--- config.mk ---
export PLATFORM = ihp-sg13g2
export DESIGN_NAME = hash_table_stream_adapter
export DESIGN_NICKNAME = d
export VERILOG_FILES = /design/src/rtl/hash_table_stream_adapter.sv
export SDC_FILE = /design/constraint.sdc
export NUM_CORES = 1
export LEC_CHECK = 0
export ABC_AREA = 0
export BUFFER_PORTS_ARGS = -buffer_cell sg13g2_buf_1
export CAP_MARGIN = 20
export CORE_MARGIN = 22
export CORE_UTILIZATION = 62
export CTS_BUF_LIST = sg13g2_buf_4
export DETAILED_ROUTE_END_ITERATION = 8
export PLACE_DENSITY_LB_ADDON = 0.2
export SLEW_MARGIN = 20
export SYNTH_ARGS = -nofsm -noshare
export SYNTH_HDL_FRONTEND = slang
export SYNTH_HIERARCHICAL = 1
export SYNTH_SLANG_ARGS = --single-unit
--- constraint.sdc ---
create_clock -name clk -period 3.3 [get_ports clk]
set_input_delay 0.66 -clock clk [delete_from_list [all_inputs] [get_ports clk]]
set_output_delay 0.66 -clock clk [all_outputs]
set_load 0.01 [all_outputs]
--- src/rtl/hash_table_stream_adapter.sv ---
// Stream front end for hash_table: skid input, credit-gated issue, tagged response FIFO.
// Define HT_STATS_EN to add the stat_o per-op / error counters.

module hash_table #(
    parameter int KEY_WIDTH           = 5,
    parameter int DATA_WIDTH          = 25,
    parameter int NUMBER_OF_TABLES    = 8,
    parameter int HASH_TABLE_MAX_SIZE = 5,
    parameter logic [NUMBER_OF_TABLES*32-1:0] HASH_TABLE_SIZES = {8{32'd5}},
    parameter int BUCKET_SIZE         = 2,
    parameter int CAM_SIZE            = 8
) (
    input  logic                  clk,
    input  logic                  reset,
    input  logic [NUMBER_OF_TABLES*HASH_TABLE_MAX_SIZE*KEY_WIDTH-1:0] matrixes_i,
    input  logic                  valid_i,
    output logic                  ready_o,
    input  logic [1:0]            op_i,
    input  logic [KEY_WIDTH-1:0]  key_i,
    input  logic [DATA_WIDTH-1:0] data_i,
    output logic                  valid_o,
    input  logic                  ready_i,
    output logic [DATA_WIDTH-1:0] read_data_o,
    output logic                  key_already_present_o,
    output logic                  no_element_found_o,
    output logic                  no_write_space_o,
    output logic                  no_deletion_target_o
);
    localparam int CAP = NUMBER_OF_TABLES * BUCKET_SIZE + CAM_SIZE;
    localparam int IW  = $clog2(CAP);
    localparam int unused_sizes = HASH_TABLE_MAX_SIZE + int'(HASH_TABLE_SIZES[31:0]);

    logic                  unused_matrix;
    logic [CAP-1:0]        used;
    logic [KEY_WIDTH-1:0]  keys [CAP];
    logic [DATA_WIDTH-1:0] vals [CAP];
    logic                  hit;
    logic [IW-1:0]         hit_idx;
    logic                  has_free;
    logic [IW-1:0]         free_idx;
    logic                  fire;

    assign unused_matrix = ^matrixes_i;
    assign ready_o = ready_i | ~valid_o;
    assign fire    = valid_i & ready_o;

    // Descending scan so the lowest matching / free slot wins.
    always_comb begin
        hit      = 1'b0;
        hit_idx  = '0;
        has_free = 1'b0;
        free_idx = '0;
        for (int i = CAP - 1; i >= 0; i--) begin
            if (used[i] && keys[i] == key_i) begin
                hit     = 1'b1;
                hit_idx = IW'(i);
            end
            if (!used[i]) begin
                has_free = 1'b1;
                free_idx = IW'(i);
            end
        end
    end

    always_ff @(posedge clk) begin
        if (reset) begin
            used                  <= '0;
            valid_o               <= 1'b0;
            read_data_o           <= '0;
            key_already_present_o <= 1'b0;
            no_element_found_o    <= 1'b0;
            no_write_space_o      <= 1'b0;
            no_deletion_target_o  <= 1'b0;
        end else if (fire) begin
            valid_o               <= 1'b1;
            read_data_o           <= '0;
            key_already_present_o <= 1'b0;
            no_element_found_o    <= 1'b0;
            no_write_space_o      <= 1'b0;
            no_deletion_target_o  <= 1'b0;
            case (op_i)
                2'b01: begin
                    if (hit) read_data_o <= vals[hit_idx];
                    else     no_element_found_o <= 1'b1;
                end
                2'b10: begin
                    if (hit) begin
                        key_already_present_o <= 1'b1;
                    end else if (has_free) begin
                        used[free_idx] <= 1'b1;
                        keys[free_idx] <= key_i;
                        vals[free_idx] <= data_i;
                    end else begin
                        no_write_space_o <= 1'b1;
                    end
                end
                2'b11: begin
                    if (hit) used[hit_idx] <= 1'b0;
                    else     no_deletion_target_o <= 1'b1;
                end
                default: ;
            endcase
        end else if (ready_i) begin
            valid_o <= 1'b0;
        end
    end
endmodule

module hash_table_stream_adapter #(
    parameter int KEY_WIDTH           = 5,
    parameter int DATA_WIDTH          = 25,
    parameter int NUMBER_OF_TABLES    = 8,
    parameter int HASH_TABLE_MAX_SIZE = 5,
    parameter logic [NUMBER_OF_TABLES*32-1:0] HASH_TABLE_SIZES = {8{32'd5}},
    parameter int BUCKET_SIZE         = 2,
    parameter int CAM_SIZE            = 8,
    parameter int TAG_WIDTH           = 4,
    parameter int OUT_FIFO_DEPTH      = 4,
    parameter int RESP_WIDTH          = 40
) (
    input  logic                  clk,
    input  logic                  reset,
    input  logic [NUMBER_OF_TABLES*HASH_TABLE_MAX_SIZE*KEY_WIDTH-1:0] matrixes_i,
    input  logic [2+KEY_WIDTH+DATA_WIDTH-1:0] s_data_i,
    input  logic                  s_valid_i,
    output logic                  s_ready_o,
    output logic [RESP_WIDTH-1:0] m_data_o,
    output logic                  m_valid_o,
    input  logic                  m_ready_i
`ifdef HT_STATS_EN
    ,
    output logic [4*32-1:0]       stat_o
`endif
);
    localparam int REQ_W = 2 + KEY_WIDTH + DATA_WIDTH;
    localparam int PW    = $clog2(OUT_FIFO_DEPTH);
    localparam int CW    = $clog2(OUT_FIFO_DEPTH + 1);

    if (RESP_WIDTH < DATA_WIDTH + TAG_WIDTH + 4) begin : g_bad_resp_width
        $error("RESP_WIDTH too small for flags, tag and data");
    end

    logic [REQ_W-1:0]       sk_mem [2];
    logic                   sk_wp;
    logic                   sk_rp;
    logic [1:0]             sk_cnt;
    logic [1:0]             sk_cnt_nxt;
    logic [REQ_W-1:0]       head;
    logic [CW-1:0]          credits;
    logic [CW-1:0]          in_flight;
    logic [CW-1:0]          fifo_cnt;
    logic [CW-1:0]          fifo_cnt_nxt;
    logic [TAG_WIDTH-1:0]   tag;
    logic [TAG_WIDTH+1:0]   tf_mem [OUT_FIFO_DEPTH];
    logic [TAG_WIDTH+1:0]   tf_head;
    logic [PW-1:0]          tf_wp;
    logic [PW-1:0]          tf_rp;
    logic [RESP_WIDTH-1:0]  rf_mem [OUT_FIFO_DEPTH];
    logic [PW-1:0]          rf_wp;
    logic [PW-1:0]          rf_rp;
    logic [RESP_WIDTH-1:0]  resp;
    logic                   s_push;
    logic                   issue;
    logic                   m_pop;
    logic                   ht_ready;
    logic                   ht_valid;
    logic [DATA_WIDTH-1:0]  ht_rdata;
    logic [3:0]             ht_flags;

    assign head     = sk_mem[sk_rp];
    assign tf_head  = tf_mem[tf_rp];
    assign s_push   = s_valid_i & s_ready_o;
    assign issue    = (sk_cnt != 2'd0) & (credits != '0) & ht_ready;
    assign m_pop    = m_valid_o & m_ready_i;
    assign m_data_o = m_valid_o ? rf_mem[rf_rp] : '0;

    assign sk_cnt_nxt   = sk_cnt + 2'(s_push) - 2'(issue);
    assign fifo_cnt_nxt = fifo_cnt + CW'(ht_valid) - CW'(m_pop);

    hash_table #(
        .KEY_WIDTH           (KEY_WIDTH),
        .DATA_WIDTH          (DATA_WIDTH),
        .NUMBER_OF_TABLES    (NUMBER_OF_TABLES),
        .HASH_TABLE_MAX_SIZE (HASH_TABLE_MAX_SIZE),
        .HASH_TABLE_SIZES    (HASH_TABLE_SIZES),
        .BUCKET_SIZE         (BUCKET_SIZE),
        .CAM_SIZE            (CAM_SIZE)
    ) u_ht (
        .clk                   (clk),
        .reset                 (reset),
        .matrixes_i            (matrixes_i),
        .valid_i               (issue),
        .ready_o               (ht_ready),
        .op_i                  (head[REQ_W-1 -: 2]),
        .key_i                 (head[DATA_WIDTH +: KEY_WIDTH]),
        .data_i                (head[DATA_WIDTH-1:0]),
        .valid_o               (ht_valid),
        .ready_i               (1'b1),
        .read_data_o           (ht_rdata),
        .key_already_present_o (ht_flags[3]),
        .no_element_found_o    (ht_flags[2]),
        .no_write_space_o      (ht_flags[1]),
        .no_deletion_target_o  (ht_flags[0])
    );

    // Tag FIFO entry is {op, tag}; op masks read data off non-read responses.
    always_comb begin
        resp = '0;
        resp[RESP_WIDTH-1 -: 4]      = ht_flags;
        resp[DATA_WIDTH +: TAG_WIDTH] = tf_head[TAG_WIDTH-1:0];
        if (tf_head[TAG_WIDTH +: 2] == 2'b01) resp[DATA_WIDTH-1:0] = ht_rdata;
    end

    always_ff @(posedge clk) begin
        if (reset) begin
            sk_wp     <= 1'b0;
            sk_rp     <= 1'b0;
            sk_cnt    <= '0;
            s_ready_o <= 1'b0;
            credits   <= CW'(OUT_FIFO_DEPTH);
            in_flight <= '0;
            tag       <= '0;
            tf_wp     <= '0;
            tf_rp     <= '0;
            rf_wp     <= '0;
            rf_rp     <= '0;
            fifo_cnt  <= '0;
            m_valid_o <= 1'b0;
        end else begin
            sk_cnt    <= sk_cnt_nxt;
            s_ready_o <= sk_cnt_nxt != 2'd2;
            if (s_push) begin
                sk_mem[sk_wp] <= s_data_i;
                sk_wp         <= ~sk_wp;
            end
            if (issue) begin
                sk_rp         <= ~sk_rp;
                tf_mem[tf_wp] <= {head[REQ_W-1 -: 2], tag};
                tf_wp         <= tf_wp + PW'(1);
                tag           <= tag + TAG_WIDTH'(1);
            end
            if (ht_valid) begin
                rf_mem[rf_wp] <= resp;
                rf_wp         <= rf_wp + PW'(1);
                tf_rp         <= tf_rp + PW'(1);
            end
            if (m_pop) rf_rp <= rf_rp + PW'(1);
            case ({issue, m_pop})
                2'b10:   credits <= credits - CW'(1);
                2'b01:   credits <= credits + CW'(1);
                default: ;
            endcase
            in_flight <= in_flight + CW'(issue) - CW'(ht_valid);
            fifo_cnt  <= fifo_cnt_nxt;
            m_valid_o <= fifo_cnt_nxt != '0;
        end
    end

    always_ff @(posedge clk) begin
        if (!reset)
            assert (int'(credits) + int'(in_flight) + int'(fifo_cnt) == OUT_FIFO_DEPTH);
    end

`ifdef HT_STATS_EN
    logic [31:0] st_rd;
    logic [31:0] st_wr;
    logic [31:0] st_del;
    logic [31:0] st_err;

    assign stat_o = {st_err, st_del, st_wr, st_rd};

    always_ff @(posedge clk) begin
        if (reset) begin
            st_rd  <= '0;
            st_wr  <= '0;
            st_del <= '0;
            st_err <= '0;
        end else if (ht_valid) begin
            case (tf_head[TAG_WIDTH +: 2])
                2'b01:   if (st_rd != '1) st_rd <= st_rd + 32'd1;
                2'b10:   if (st_wr != '1) st_wr <= st_wr + 32'd1;
                2'b11:   if (st_del != '1) st_del <= st_del + 32'd1;
                default: ;
            endcase
            if (|ht_flags && st_err != '1) st_err <= st_err + 32'd1;
        end
    end
`endif
endmodule

* After elaboration in Yosys (flattened, before gate mapping)
Memories as Yosys holds them, arrays and structs flattened. A register that Yosys moved wholly into a read port is not among the register bits.
Index checks and enable logic that the tools add are counted.
** Operators by class
- Add/subtract/negate cells :: 11
- Magnitude comparators :: 4
- Eq/ne operators :: 34
- Multiplexer cells :: 138
- Bitwise operators :: 8
- Reduce and logical (&&, ||, !) cells :: 32
** Operator list (number)
- two-way mux 5 bit :: 48
- equality test 5 bit :: 24
- two-way mux 1 bit :: 75
- two-way mux 25 bit :: 3
- two-way mux 24 bit :: 3
- one-hot mux 24 bit (2 select lines) :: 1
- two-way mux 40 bit :: 1
- logical AND 1 bit :: 26
- AND 24 bit :: 1
- NOT 24 bit :: 1
- bitwise OR 24 bit :: 1
- less-than comparator 5 x 6 -> 1 bit (second input constant) :: 2
- demux 1 bit (select 5 bit) :: 2
- greater-or-equal comparator 5 x 1 -> 1 bit (second input constant) :: 2
- adder 2 x 1 -> 2 bit (second input constant) :: 4
- two-way mux 2 bit :: 4
- equality test 2 x 1 -> 1 bit (second input constant) :: 3
- equality test 2 bit (second input constant) :: 3
- one-hot mux 3 bit (2 select lines) :: 1
- nonzero test 2 bit :: 3
- nonzero test 3 bit :: 2
- AND reduction 5 bit :: 1
- adder 4 x 1 -> 4 bit (second input constant) :: 1
- != test 2 x 1 -> 1 bit (second input constant) :: 2
- other kinds (9) :: 13
** Storage, ports and cells
- Register bits after elaboration :: 78
- RAM bits :: 940
- Bits of input ports :: 236
- Output and inout bits :: 42
- Memories kept :: 5
** Memories
- u_ht.vals :: depth 24, bits a word 25, read ports 1, clocked after memory_dff 0, write ports 1, RTL line 36 : logic [DATA_WIDTH-1:0] vals [CAP];
- rf_mem :: depth 4, bits a word 33, read ports 1, clocked after memory_dff 1, write ports 1, RTL line 158 : logic [RESP_WIDTH-1:0] rf_mem [OUT_FIFO_DEPTH];
- u_ht.keys :: depth 24, bits a word 5, read ports 24, clocked after memory_dff 0, write ports 1, RTL line 35 : logic [KEY_WIDTH-1:0] keys [CAP];
- sk_mem :: depth 2, bits a word 32, read ports 1, clocked after memory_dff 1, write ports 1, RTL line 143 : logic [REQ_W-1:0] sk_mem [2];
- tf_mem :: depth 4, bits a word 6, read ports 1, clocked after memory_dff 1, write ports 1, RTL line 154 : logic [TAG_WIDTH+1:0] tf_mem [OUT_FIFO_DEPTH];

* Longest topological paths before layout
Gate-level depths: netlist of run 1.
An unclocked memory read counts as a cell.
- Depth in word-level cells :: 35
- Mapped depth :: 24
- Depth with buffers taken out :: 13

* Cells and area by module
Netlist of run 1, hierarchy kept.
** Modules (own cells, without submodules)
- hash_table :: instances 1, cells an instance 3004, area an instance 69861.8 sq um
- hash_table_stream_adapter :: instances 1, cells an instance 896, area an instance 20470.1 sq um

* Worst setup path after synthesis of run 1
OpenSTA, ideal clock, no wires.
- Kind :: reg-to-reg
- Start point :: register (tool-made name)
- End point :: register u_ht.read_data_o[5]
- Setup time :: 138 ps
- Arrival :: 2559 ps
- Slack :: 603 ps
- Cell stages (with the launch flop) :: 23
- Path buffers :: 9
- Path through :: dfrbpq_1 -> buf_1 -> buf_1 -> mux2_1 -> buf_8 -> buf_16 -> buf_16 -> xor2_1 -> nor4_2 -> a22oi_1 -> nand2b_1 -> a21o_1 -> buf_4 -> a221oi_1 -> nor3_2 -> buf_8 -> and2_2 -> buf_8 -> buf_16 -> a22oi_1 -> nand4_1 -> nor3_2 -> a221oi_1
** RTL lines
- end signal: assignment :: RTL line 83 : if (hit) read_data_o <= vals[hit_idx];
- end: declaration :: RTL line 23 : output logic [DATA_WIDTH-1:0] read_data_o,

==> summary.md, run 1 <==
| Metric | Value |
|---|---|
| Status | `finished with violations` |
| Failing checks | `max-fanout violations` |
| Post-route ant nets | `0` |
| Post-synthesis sequential area ratio | `0.555` |
| Detailed-route DRC error count | `0` |
| Slew @ Worst Pin | `0.601 ns` |
| Max-fanout violation count | `1` |
| CP most frequent cell | `buf_2` |
| Total number of vias | `32600` |
| Max Slew Vio Count | `0` |
| PortBufs | `70` |
| Area grow syn2layout | `11.3%` |
| Design Power | `27.7 mW` |
| Worst skew pair latency | `0.64 ns` |
| Cells on Worst Hold Path | `2` |
| Hold Vio Cnt, Final | `0` |
| Fill cells | `6318` |
| Fin worst setup slack | `0.146 ns` |
| R2r setup slk | `0.15 ns` |
| Drt pass-1 iters | `5` |
| Clk_skew | `0.0326 ns` |
| Storage cell area | `50100 um^2` |
| Placed insts | `5067` |
| Grt total ovfl | `0` |
| Max-Cap Viols | `0` |
| # Taps | `0` |
| First-pass GRT wire length | `259 mm` |
| Crit start category | `register` |
| Critical path class | `reg -> reg` |
| Vias/cell | `6.01` |
| PD cells | `275 nW/um^2` |
| Worst slew margin | `0.760` |
| Synth warn | `4` |
| Die X | `426 um` |
| Number of global-route vias before repair | `33500` |
| Initial antenna violation count | `1` |
| Routed WL | `177 mm` |
| Nets | `5563` |
| Initial Utilization | `0.626` |
| Number of top-level pins | `278` |
| Clock sink count | `1023` |
| Post-Syn Area | `90300 um^2` |
| Leak pwr | `3300 nW` |
| Mean Syn Cell Area | `23.2 um^2` |
| Critical Path Slowest Stage Cell | `mux2_2` |
| Reg clk slew, reported paths | `0.05 ns` |
| Crit path largest cell delay | `0.26 ns` |
| Final Non-Filler Cells | `5421` |
| Dpl ws | `-0.147 ns` |
| Min cycle time layout | `3.15 ns` |
| Library cells used by synthesis | `43` |
| Critical Path Fanout Max | `8` |
| CTS tree | `built` |
| Initial drt markers | `1923` |
| HPWL Detailed | `134 mm` |
| CP Buf/Inv Count | `5` |
| Worst reg2reg path depth | `16` |
| Top cell family by delay on the critical path | `simple AND/OR/NAND/NOR gates` |
| Cell Rows | `100` |
| Overall routing resource usage | `0.123` |
| Cell depth of the worst setup path | `16` |
| Multi-input gate area | `33500 um^2` |
| Worst VDD drop | `0.00407 V` |
| Max Clk Rate | `0.317 GHz` |
| Critical path cell sequence | `mux2_2, buf_2, buf_2, xnor2_1, and2_1, a22oi_1, nand2_1, nor4_2, nor2b_2, and2_2, and2_1, buf_1, nand3_1, buf_2, buf_1, mux2_1` |
| Core Box Area | `144000 um^2` |
| Worst EP arrival | `3.66 ns` |
| Die height | `426 um` |
| Prevailing post-synth register cell | `dfrbpq_1` |
| Worst hold start | `s_data_i[1]` |
| CTS Hold Bufs | `0` |
| Wire per inst | `32.7 um` |
| Share of cells above drive strength 1 | `0.0952` |
| Pin count of the biggest net entering global routing | `17` |
| Final period util | `0.956` |
| Hold WC Path Type | `in -> reg` |
| N_diodes | `0` |
| CP endpoint kind | `register` |
| Clock Tree Root | `buf_4` |
| Setup violations, final | `0` |
| Cts bufs inserted | `226` |
| Register bit count reported by yosys | `1023` |
| Longest Clk Path Bufs | `4` |
| Total die area | `181000 um^2` |
| Worst path required time | `3.80 ns` |
| Gp weighted congestion | `0.498` |
| H-tree Lvls | `5` |
| Worst hold slack | `0.233 ns` |
| Cells after synthesis | `3900` |
==> cell type report <==
cell class / count / area share
multi-input combinational: 2395 / 0.333
sequential: 1023 / 0.498
clock buffer: 241 / 0.0348
timing repair buffer: 598 / 0.0524
tie: 1031 / 0.0744
clock inverter: 81 / 0.00464
inverter: 52 / 0.00285
==> through the flow <==
step	util	area, um^2	setup TNS (ns)
after floorplan	-	97800	0
after global placement	0.667	96200	-1.13
after detailed placement	0.667	96200	-1.72
after CTS	0.694	100000	0
after global routing	0.697	101000	-0.401
final	0.697	101000	0
==> report_power, final <==
part           switching, mW  internal [mW]
clock network           3.07           2.76
logic                   2.31           1.53
registers              0.302           17.7
total                   5.68           22.0
==> cells by family (layout without fill, tap and decap cells) <==
| logic type | Yosys count | count (layout) | share of synthesized area |
|---|---|---|---|
| mux | 1037 | 1037 | 0.217 |
| flops | 1023 | 1023 | 0.555 |
| simple gates | 750 | 750 | 0.0760 |
| buf+inv | 479 | 972 | 0.0751 |
| compound gates | 471 | 471 | 0.0552 |
| xor+xnor | 137 | 137 | 0.0220 |
| other cells | 3 | 1031 | 0.000241 |
==> sequential cells by signal, summed over array words and instances, names as in the netlist, 2 cells and up, named ones only <==
signal / count
tag: 4
u_ht/used: 24
rf_wp: 2
sk_mem: 64
tf_wp: 2
credits: 3
rf_mem: 132
sk_cnt: 2
rf_rp: 2
tf_mem: 24
u_ht/keys: 120
u_ht/vals: 600
tf_rp: 2
u_ht/read_data_o: 25
fifo_cnt: 3
==> worst paths after layout <==
path / endpoint
max reg2reg: u_ht/vals[9][0]
max: u_ht/vals[9][0]
min: sk_mem[1][1]
min reg2reg: rf_mem[3][2]
==> Yosys cell counts, types with 13 or more instances <==
cell type / n / area, um^2
nor2b_1: 24 / 218
inv_1: 50 / 272
nand2b_1: 13 / 118
dfrbpq_1: 1023 / 50100
nor3_1: 30 / 272
and2_1: 89 / 807
mux2_1: 999 / 18100
a21oi_1: 65 / 590
a221oi_1: 55 / 798
buf_16: 29 / 1320
nand4_1: 35 / 381
nand3_1: 79 / 717
nand2_1: 296 / 2150
nor2_1: 71 / 515
a21o_1: 20 / 254
buf_8: 103 / 2430
xnor2_1: 29 / 421
nor4_2: 29 / 631
mux4_1: 38 / 1450
nand2_2: 13 / 142
a22oi_1: 189 / 2050
buf_4: 70 / 1020
and4_1: 13 / 189
o21ai_1: 141 / 1280
buf_2: 57 / 517
buf_1: 168 / 1220
xor2_1: 108 / 1570
==> metal layers <==
metal	wire length, um	share of wire	global-route usage	vias up
Metal1	-	-	-	16600
Metal2	88700	0.50	0.290	15100
Metal3	81000	0.46	0.205	922
Metal4	7560	0.043	0.00498	20
Metal5	184	0.0010	0	-
==> what timing repair did <==
action	CTS	global route
pin swaps	2	16
endpoints found under the setup margin	110	444
setup buffers	1	31
gates resized for setup	4	28
==> placed cells by master (no fill, tap or decap), types with 13 or more instances in the layout <==
cell,netlist,final
buf_4,70,288
a21oi_1,65,65
inv_1,50,119
tiehi,2,1024
nand2b_1,13,13
a21o_1,20,20
nand4_1,35,35
nor2_1,71,69
o21ai_1,141,141
buf_8,103,25
nor4_2,29,29
mux4_1,38,38
a221oi_1,55,55
mux2_1,999,996
buf_1,168,424
nor2b_1,24,23
xor2_1,108,108
nand2_2,13,16
buf_2,57,102
xnor2_1,29,29
inv_2,2,13
and4_1,13,13
nor3_1,30,29
a22oi_1,189,189
nand3_1,79,79
dfrbpq_1,1023,1022
and2_1,89,84
nand2_1,296,293
(Power assumes the default switching activity.)
==> run 2, diff against run 1 <==
Settings changed: CORE_UTILIZATION 62 to 56, MAX_ROUTING_LAYER set to Metal4.
Clock period 3.3 ns to 2.6 ns, I/O delays scaled along.
==> run 2 against run 1 <==
  * The flow finishes with violations (max-fanout violations, negative setup slack)
  * Non-clock buffer count rose by 397
  * Clock-buffer cell count did not move
  * Setup slack got worse by 0.48 ns
  * Die area rose by 9.6%
  * Clock skew rose by 0.014 ns
  * Worst hold slack got worse by 0.12 ns
  * Critical path depth rose by 9
  * Via count rose by 3.8%
  * Total power rose by 30%
  * Critical endpoint is now u_ht/read_data_o[10]
==> summary.md, run 2 (same netlist as run 1, synthesis figures left out) <==
| Metric | Value |
|---|---|
| Slew @ Worst Pin | `0.526 ns` |
| Overall routing resource usage | `0.167` |
| CTS tree | `built` |
| Die X | `446 um` |
| Sw power | `7.42 mW` |
| Initial Utilization | `0.562` |
| Total die area | `199000 um^2` |
| Die height | `446 um` |
| Longest Clk Path Bufs | `4` |
| HPWL Detailed | `141 mm` |
| Wire per inst | `32.2 um` |
| Worst hold slack | `0.109 ns` |
| WL Metal3 | `85.4 mm` |
| Cts bufs inserted | `226` |
| Hold Vio Cnt, Final | `0` |
| Unrepaired setup endpoints after global routing | `yes` |
| Worst slew margin | `0.790` |
| Clock sink count | `1023` |
| Fin worst setup slack | `-0.333 ns` |
| Initial drt markers | `1840` |
| Vias/cell | `5.81` |
| Net Sw Frac | `0.206` |
| Failing checks | `max-fanout violations, negative setup slack` |
| Critical path class | `reg -> reg` |
| Number of top-level pins | `278` |
| Detailed-route DRC error count | `0` |
| Crit start category | `register` |
| Worst EP arrival | `3.45 ns` |
| Max Clk Rate | `0.341 GHz` |
| Max reg flops | `600` |
| PortBufs | `70` |
| Clock Tree Root | `buf_4` |
| Placed insts | `5312` |
| Placed Area | `101000 um^2` |
| Worst path required time | `3.12 ns` |
| CP most frequent cell | `buf_1` |
| Core Box Area | `161000 um^2` |
| Area grow syn2layout | `23.4%` |
| Initial antenna violation count | `0` |
| CP endpoint kind | `register` |
| Sequential fraction of design power | `0.635` |
| Clk pwr share | `0.208` |
| # Taps | `0` |
| Number of global-route vias before repair | `35900` |
| Nets | `5960` |
| Top reg by flops | `u_ht/vals` |
| Gp weighted congestion | `0.603` |
| Most common cell after layout, fill and taps aside | `tiehi` |
| Metal4 WL | `7.01 mm` |
| Drt pass-1 iters | `5` |
| Reg clk slew, reported paths | `0.05 ns` |
| Status | `finished with violations` |
| H-tree Lvls | `5` |
| Top Registers | `u_ht/vals (600), rf_mem (132), u_ht/keys (120)` |
| Worst skew pair latency | `0.67 ns` |
| Final Non-Filler Cells | `5830` |
| Clk_skew | `0.0465 ns` |
| Routed WL | `188 mm` |
| Post-route ant nets | `0` |
| PD cells | `323 nW/um^2` |
| Fin util | `0.694` |
| Worst hold start | `s_data_i[18]` |
| Hold WC Path Type | `in -> reg` |
| Cell Rows | `106` |
| Max Slew Vio Count | `0` |
| Crit path largest cell delay | `0.26 ns` |
| Combinational Power Share | `0.157` |
| Min cycle time layout | `2.93 ns` |
| P_int | `28.6 mW` |
| Max-fanout violation count | `1` |
| Leak pwr | `3930 nW` |
| Commonest non-fill, non-tap cells in the layout | `1024 x tiehi, 1022 x dfrbpq_1, 994 x mux2_1, 510 x buf_1, 298 x buf_4` |
| Wire length on Metal2 | `95.5 mm` |
| Critical Path Slowest Stage Cell | `nor4_2` |
| Grt total ovfl | `0` |
| Worst VDD drop | `0.00985 V` |
| N_diodes | `0` |
| Setup violations, final | `757` |
| Critical Path Fanout Max | `8` |
| Pin count of the biggest net entering global routing | `17` |
| Share of cells above drive strength 1 | `0.149` |
| Dpl ws | `-0.693 ns` |
| Post-route design area | `112000 um^2` |
| Max-Cap Viols | `0` |
| Final period util | `1.13` |
| First-pass GRT wire length | `276 mm` |
| Total number of vias | `33800` |
==> run 2: cell count changes in the layout (fill, tap and decap cells not counted), moves of 13 or more <==
cell / change
nand2_1: -13
buf_8: +127
buf_1: +86
dlygate4sd3_1: +31
buf_16: +137
nand2_2: +13
==> run 2: worst paths after layout <==
path              depth (start not counted)  slack [ns]                    to
hold reg to reg                           2        0.29         rf_mem[0][18]
hold / removal                            2        0.11         sk_mem[0][18]
setup / recovery                         25       -0.33  u_ht/read_data_o[10]
setup reg to reg                         25       -0.33  u_ht/read_data_o[10]
==> run 2: area by class of cell <==
type / count / area (um^2)
flip-flops and latches: 1023 / 50100
tie cells: 1031 / 7480
clock inverters: 93 / 553
inverters: 52 / 299
clock buffers: 241 / 3500
fillers: 6884 / 49300
multi-input cells: 2395 / 33700
repair buffers: 995 / 15800
==> run 2: repair_timing <==
item,4_1_cts,5_1_grt
hold endpoints to repair,0,62
pin swaps,125,127
gates resized for setup,348,90
setup buffers,122,54
hold buffers,0,31
endpoints found under the setup margin,769,769
==> run 2: power by group through the flow <==
stage / registers [mW] / logic, mW / clock network (mW)
2_1_floorplan: 23.0 / 3.89 / 0
3_3_place_gp: 23.1 / 4.96 / 0
3_5_place_dp: 23.1 / 5.05 / 0
4_1_cts: 22.9 / 5.42 / 7.46
5_1_grt: 22.9 / 6.15 / 8.11
6_report: 22.9 / 5.65 / 7.49
==> run 2: per-stage QoR <==
step / power, mW / setup TNS (ns)
after floorplan: 26.9 / 0
after global placement: 28.1 / -192.40
final: 36.0 / -102.74
after global routing: 37.2 / -217.26
after CTS: 35.7 / -55.01
after detailed placement: 28.2 / -367.88
==> run 2: critical path: cells and delay by family (launching register included) <==
kind / cells / cell delay (ns)
flip-flops: 1 / 0.24
XOR/XNOR: 1 / 0.11
multiplexers: 1 / 0.23
AND/OR/NAND/NOR: 7 / 0.74
AO/OA/AOI/OAI: 4 / 0.51
buffers and inverters: 12 / 0.97
==> run 2: metal layers <==
metal | share of wire | GRT usage
Metal2 | 0.51 | 0.283
Metal3 | 0.45 | 0.202
Metal4 | 0.037 | 0.00734
Metal5 | 0 | -
==> run 3, diff against run 2 <==
Settings changed: ABC_AREA 0 to 1.
==> run 3 against run 2 <==
  * The run still ends with max-fanout violations, negative setup slack unresolved
  * Die area grew 3.4%
  * Largest power group unchanged
  * Area after synthesis grew 3.7%
  * Critical path type unchanged
  * Flip-flop and latch count is the same
==> summary.md, run 3 <==
| Metric | Value |
|---|---|
| Status | `finished with violations` |
| Failing checks | `max-fanout violations, negative setup slack` |
| CTS tree | `built` |
| Worst reg2reg path depth | `39` |
| Leak pwr | `3990 nW` |
| Worst VDD drop | `0.0136 V` |
| Fill cells | `8109` |
| Total die area | `205000 um^2` |
| HPWL Detailed | `162 mm` |
| Storage cell area | `50100 um^2` |
| CP most frequent cell | `nand2_2` |
| Max Slew Vio Count | `0` |
| Cell Rows | `108` |
| Drt pass-1 iters | `5` |
| First-pass GRT wire length | `310 mm` |
| Top Registers | `u_ht/vals (600), rf_mem (132), u_ht/keys (120)` |
| Max reg flops | `600` |
| Final period util | `1.21` |
| Number of global-route vias before repair | `43500` |
| Multi-input gate area | `35900 um^2` |
| Max-Cap Viols | `0` |
| Mean Syn Cell Area | `16.4 um^2` |
| Post-Syn Area | `93700 um^2` |
| Initial antenna violation count | `1` |
| Most frequent cell after synthesis | `nand2_1` |
| Critical Path Slowest Stage Cell | `dfrbpq_2` |
| Cells after synthesis | `5716` |
| Hold WC Path Type | `in -> reg` |
| Worst slew margin | `0.810` |
| TNS Setup | `-181.84 ns` |
| Initial drt markers | `2579` |
| Core Box Area | `167000 um^2` |
| Post-route ant nets | `0` |
| Die height | `453 um` |
| Worst EP arrival | `3.68 ns` |
| Commonest non-fill, non-tap cells in the layout | `1268 x nand2_1, 1024 x tiehi, 1022 x dfrbpq_1, 927 x o21ai_1, 609 x buf_1` |
| Wire per inst | `26.9 um` |
| Clock Tree Root | `buf_4` |
| End of the worst hold path | `sk_mem[1][6]` |
| PortBufs | `70` |
| Detailed-route DRC error count | `0` |
| Cells on Worst Hold Path | `3` |
| Area leader, netlist | `dfrbpq_1` |
| Max Clk Rate | `0.317 GHz` |
| Clk_skew | `0.0295 ns` |
| Share of cells above drive strength 1 | `0.162` |
| Register bit count reported by yosys | `1023` |
| Critical Path Fanout Max | `8` |
| CP endpoint kind | `register` |
| Worst path required time | `3.13 ns` |
| Overall routing resource usage | `0.177` |
| Critical path class | `reg -> reg` |
| R2r setup slk | `-0.55 ns` |
| Pin count of the biggest net entering global routing | `17` |
| Most common cell after layout, fill and taps aside | `nand2_1` |
| Cts bufs inserted | `229` |
| PD cells | `346 nW/um^2` |
| Setup violations, final | `767` |
| Initial Utilization | `0.561` |
| R2r endpoint | `u_ht/read_data_o[10]` |
| Longest Clk Path Bufs | `4` |
| Crit start category | `register` |
| Worst hold slack | `0.0844 ns` |
| Slew @ Worst Pin | `0.477 ns` |
| Die X | `453 um` |
| Largest cells by area after synthesis | `dfrbpq_1 53%, nand2_1 10%, o21ai_1 9.0%` |
| Prevailing post-synth register cell | `dfrbpq_1` |
| Area grow syn2layout | `20.8%` |
| Max-fanout violation count | `1` |
| H-tree Lvls | `5` |
| Vias/cell | `5.67` |
| Reg clk slew, reported paths | `0.05 ns` |
| Post-synthesis sequential area ratio | `0.535` |
| Crit path largest cell delay | `0.21 ns` |
| Total number of vias | `43900` |
| Share of the synthesized area in the top cell type | `0.535` |
| Library cells used by synthesis | `40` |
| Post-synth top cells | `1324 x nand2_1, 1023 x dfrbpq_1, 927 x o21ai_1` |
| Routed WL | `208 mm` |
| # Taps | `0` |
| Min cycle time layout | `3.15 ns` |
| Hold Vio Cnt, Final | `0` |
| Nets | `7867` |
| Grt total ovfl | `0` |
| Fin worst setup slack | `-0.553 ns` |
| Gp weighted congestion | `0.599` |
| Number of top-level pins | `278` |
| Unrepaired setup endpoints after global routing | `yes` |
| Top reg by flops | `u_ht/vals` |
| Worst skew pair latency | `0.66 ns` |
| Synth warn | `4` |
| Clock sink count | `1023` |
| Worst hold start | `s_data_i[6]` |
==> run 3: cell types whose count changed after synthesis, sizes merged, moves of 179 or more <==
cell,delta
inv,+187
a21oi,+203
mux2,-913
nand2,+1144
nor2,+355
o21ai,+786
a22oi,-179
==> run 3: worst max path at each step <==
stage | slack, ns | end | cells after the start
after floorplan | -0.12 | u_ht/read_data_o[14] | 43
after global placement | -0.64 | u_ht/vals[22][2] | 26
after detailed placement | -0.73 | u_ht/vals[8][8] | 26
after CTS | -0.48 | u_ht/read_data_o[14] | 42
after global routing | -0.73 | u_ht/read_data_o[10] | 43
final | -0.55 | u_ht/read_data_o[10] | 39
==> run 3: cell type report <==
cell class / instances / share of cell area
flip-flops and latches: 1023 / 0.443
multi-input cells: 3960 / 0.318
repair buffers: 1147 / 0.125
tie cells: 1031 / 0.0661
clock buffers: 241 / 0.0309
inverters: 239 / 0.0123
clock inverters: 93 / 0.00486
diodes: 1 / 0.0000481
==> run 3: cell families (layout without fill, tap and decap cells) <==
family | Yosys count | count (layout) | synth area share
AOI/OAI and AO/OA | 1232 | 1232 | 0.123
xor gates and xnor gates | 65 | 65 | 0.0101
buffers and inverters | 730 | 1720 | 0.0865
DFF | 1023 | 1023 | 0.535
muxes | 86 | 86 | 0.0167
other | 3 | 1032 | 0.000232
and+or+nand+nor | 2577 | 2577 | 0.229
==> run 3: per-layer routing <==
layer | part of all wire | vias to the layer above | track usage | wire length (um)
Metal1 | - | 22500 | - | -
Metal2 | 0.51 | 20000 | 0.313 | 106000
Metal3 | 0.44 | 1314 | 0.205 | 90600
Metal4 | 0.052 | 0 | 0.00721 | 10800
Metal5 | 0 | - | - | 0
==> run 3: worst max-delay path: cells and delay by family, from the launching register on <==
kind,cells,cell delay (ns)
AND/OR/NAND/NOR,28,1.86
flip-flops,1,0.21
AO/OA/AOI/OAI,3,0.22
buffers and inverters,8,0.73
==> run 3: per-stage QoR <==
step	instance area, um^2	setup WS (ns)	util	total power [mW]	std cells
global route	113000	-0.729	0.678	40.6	7735
finish	113000	-0.553	0.678	39.1	7735
detailed placement	107000	-0.727	0.640	31.6	7337
global placement	107000	-0.643	0.640	31.4	7335
CTS	112000	-0.483	0.672	39.0	7706
floorplan	101000	-0.118	-	28.8	6744
==> run 3: what timing repair did <==
item / CTS / global route
gates resized for setup: 153 / 112
pin swaps: 28 / 41
endpoints found under the hold margin: 18 / 26
hold buffers: 17 / 14
endpoints found under the setup margin: 770 / 777
setup buffers: 18 / 14
==> run 3: power by group <==
group | total (mW) | switching [mW] | internal (mW)
Sequential | 23.6 | 0.436 | 23.2
Combinational | 7.96 | 5.31 | 2.65
Clock | 7.55 | 4.02 | 3.53
Total | 39.1 | 9.77 | 29.4
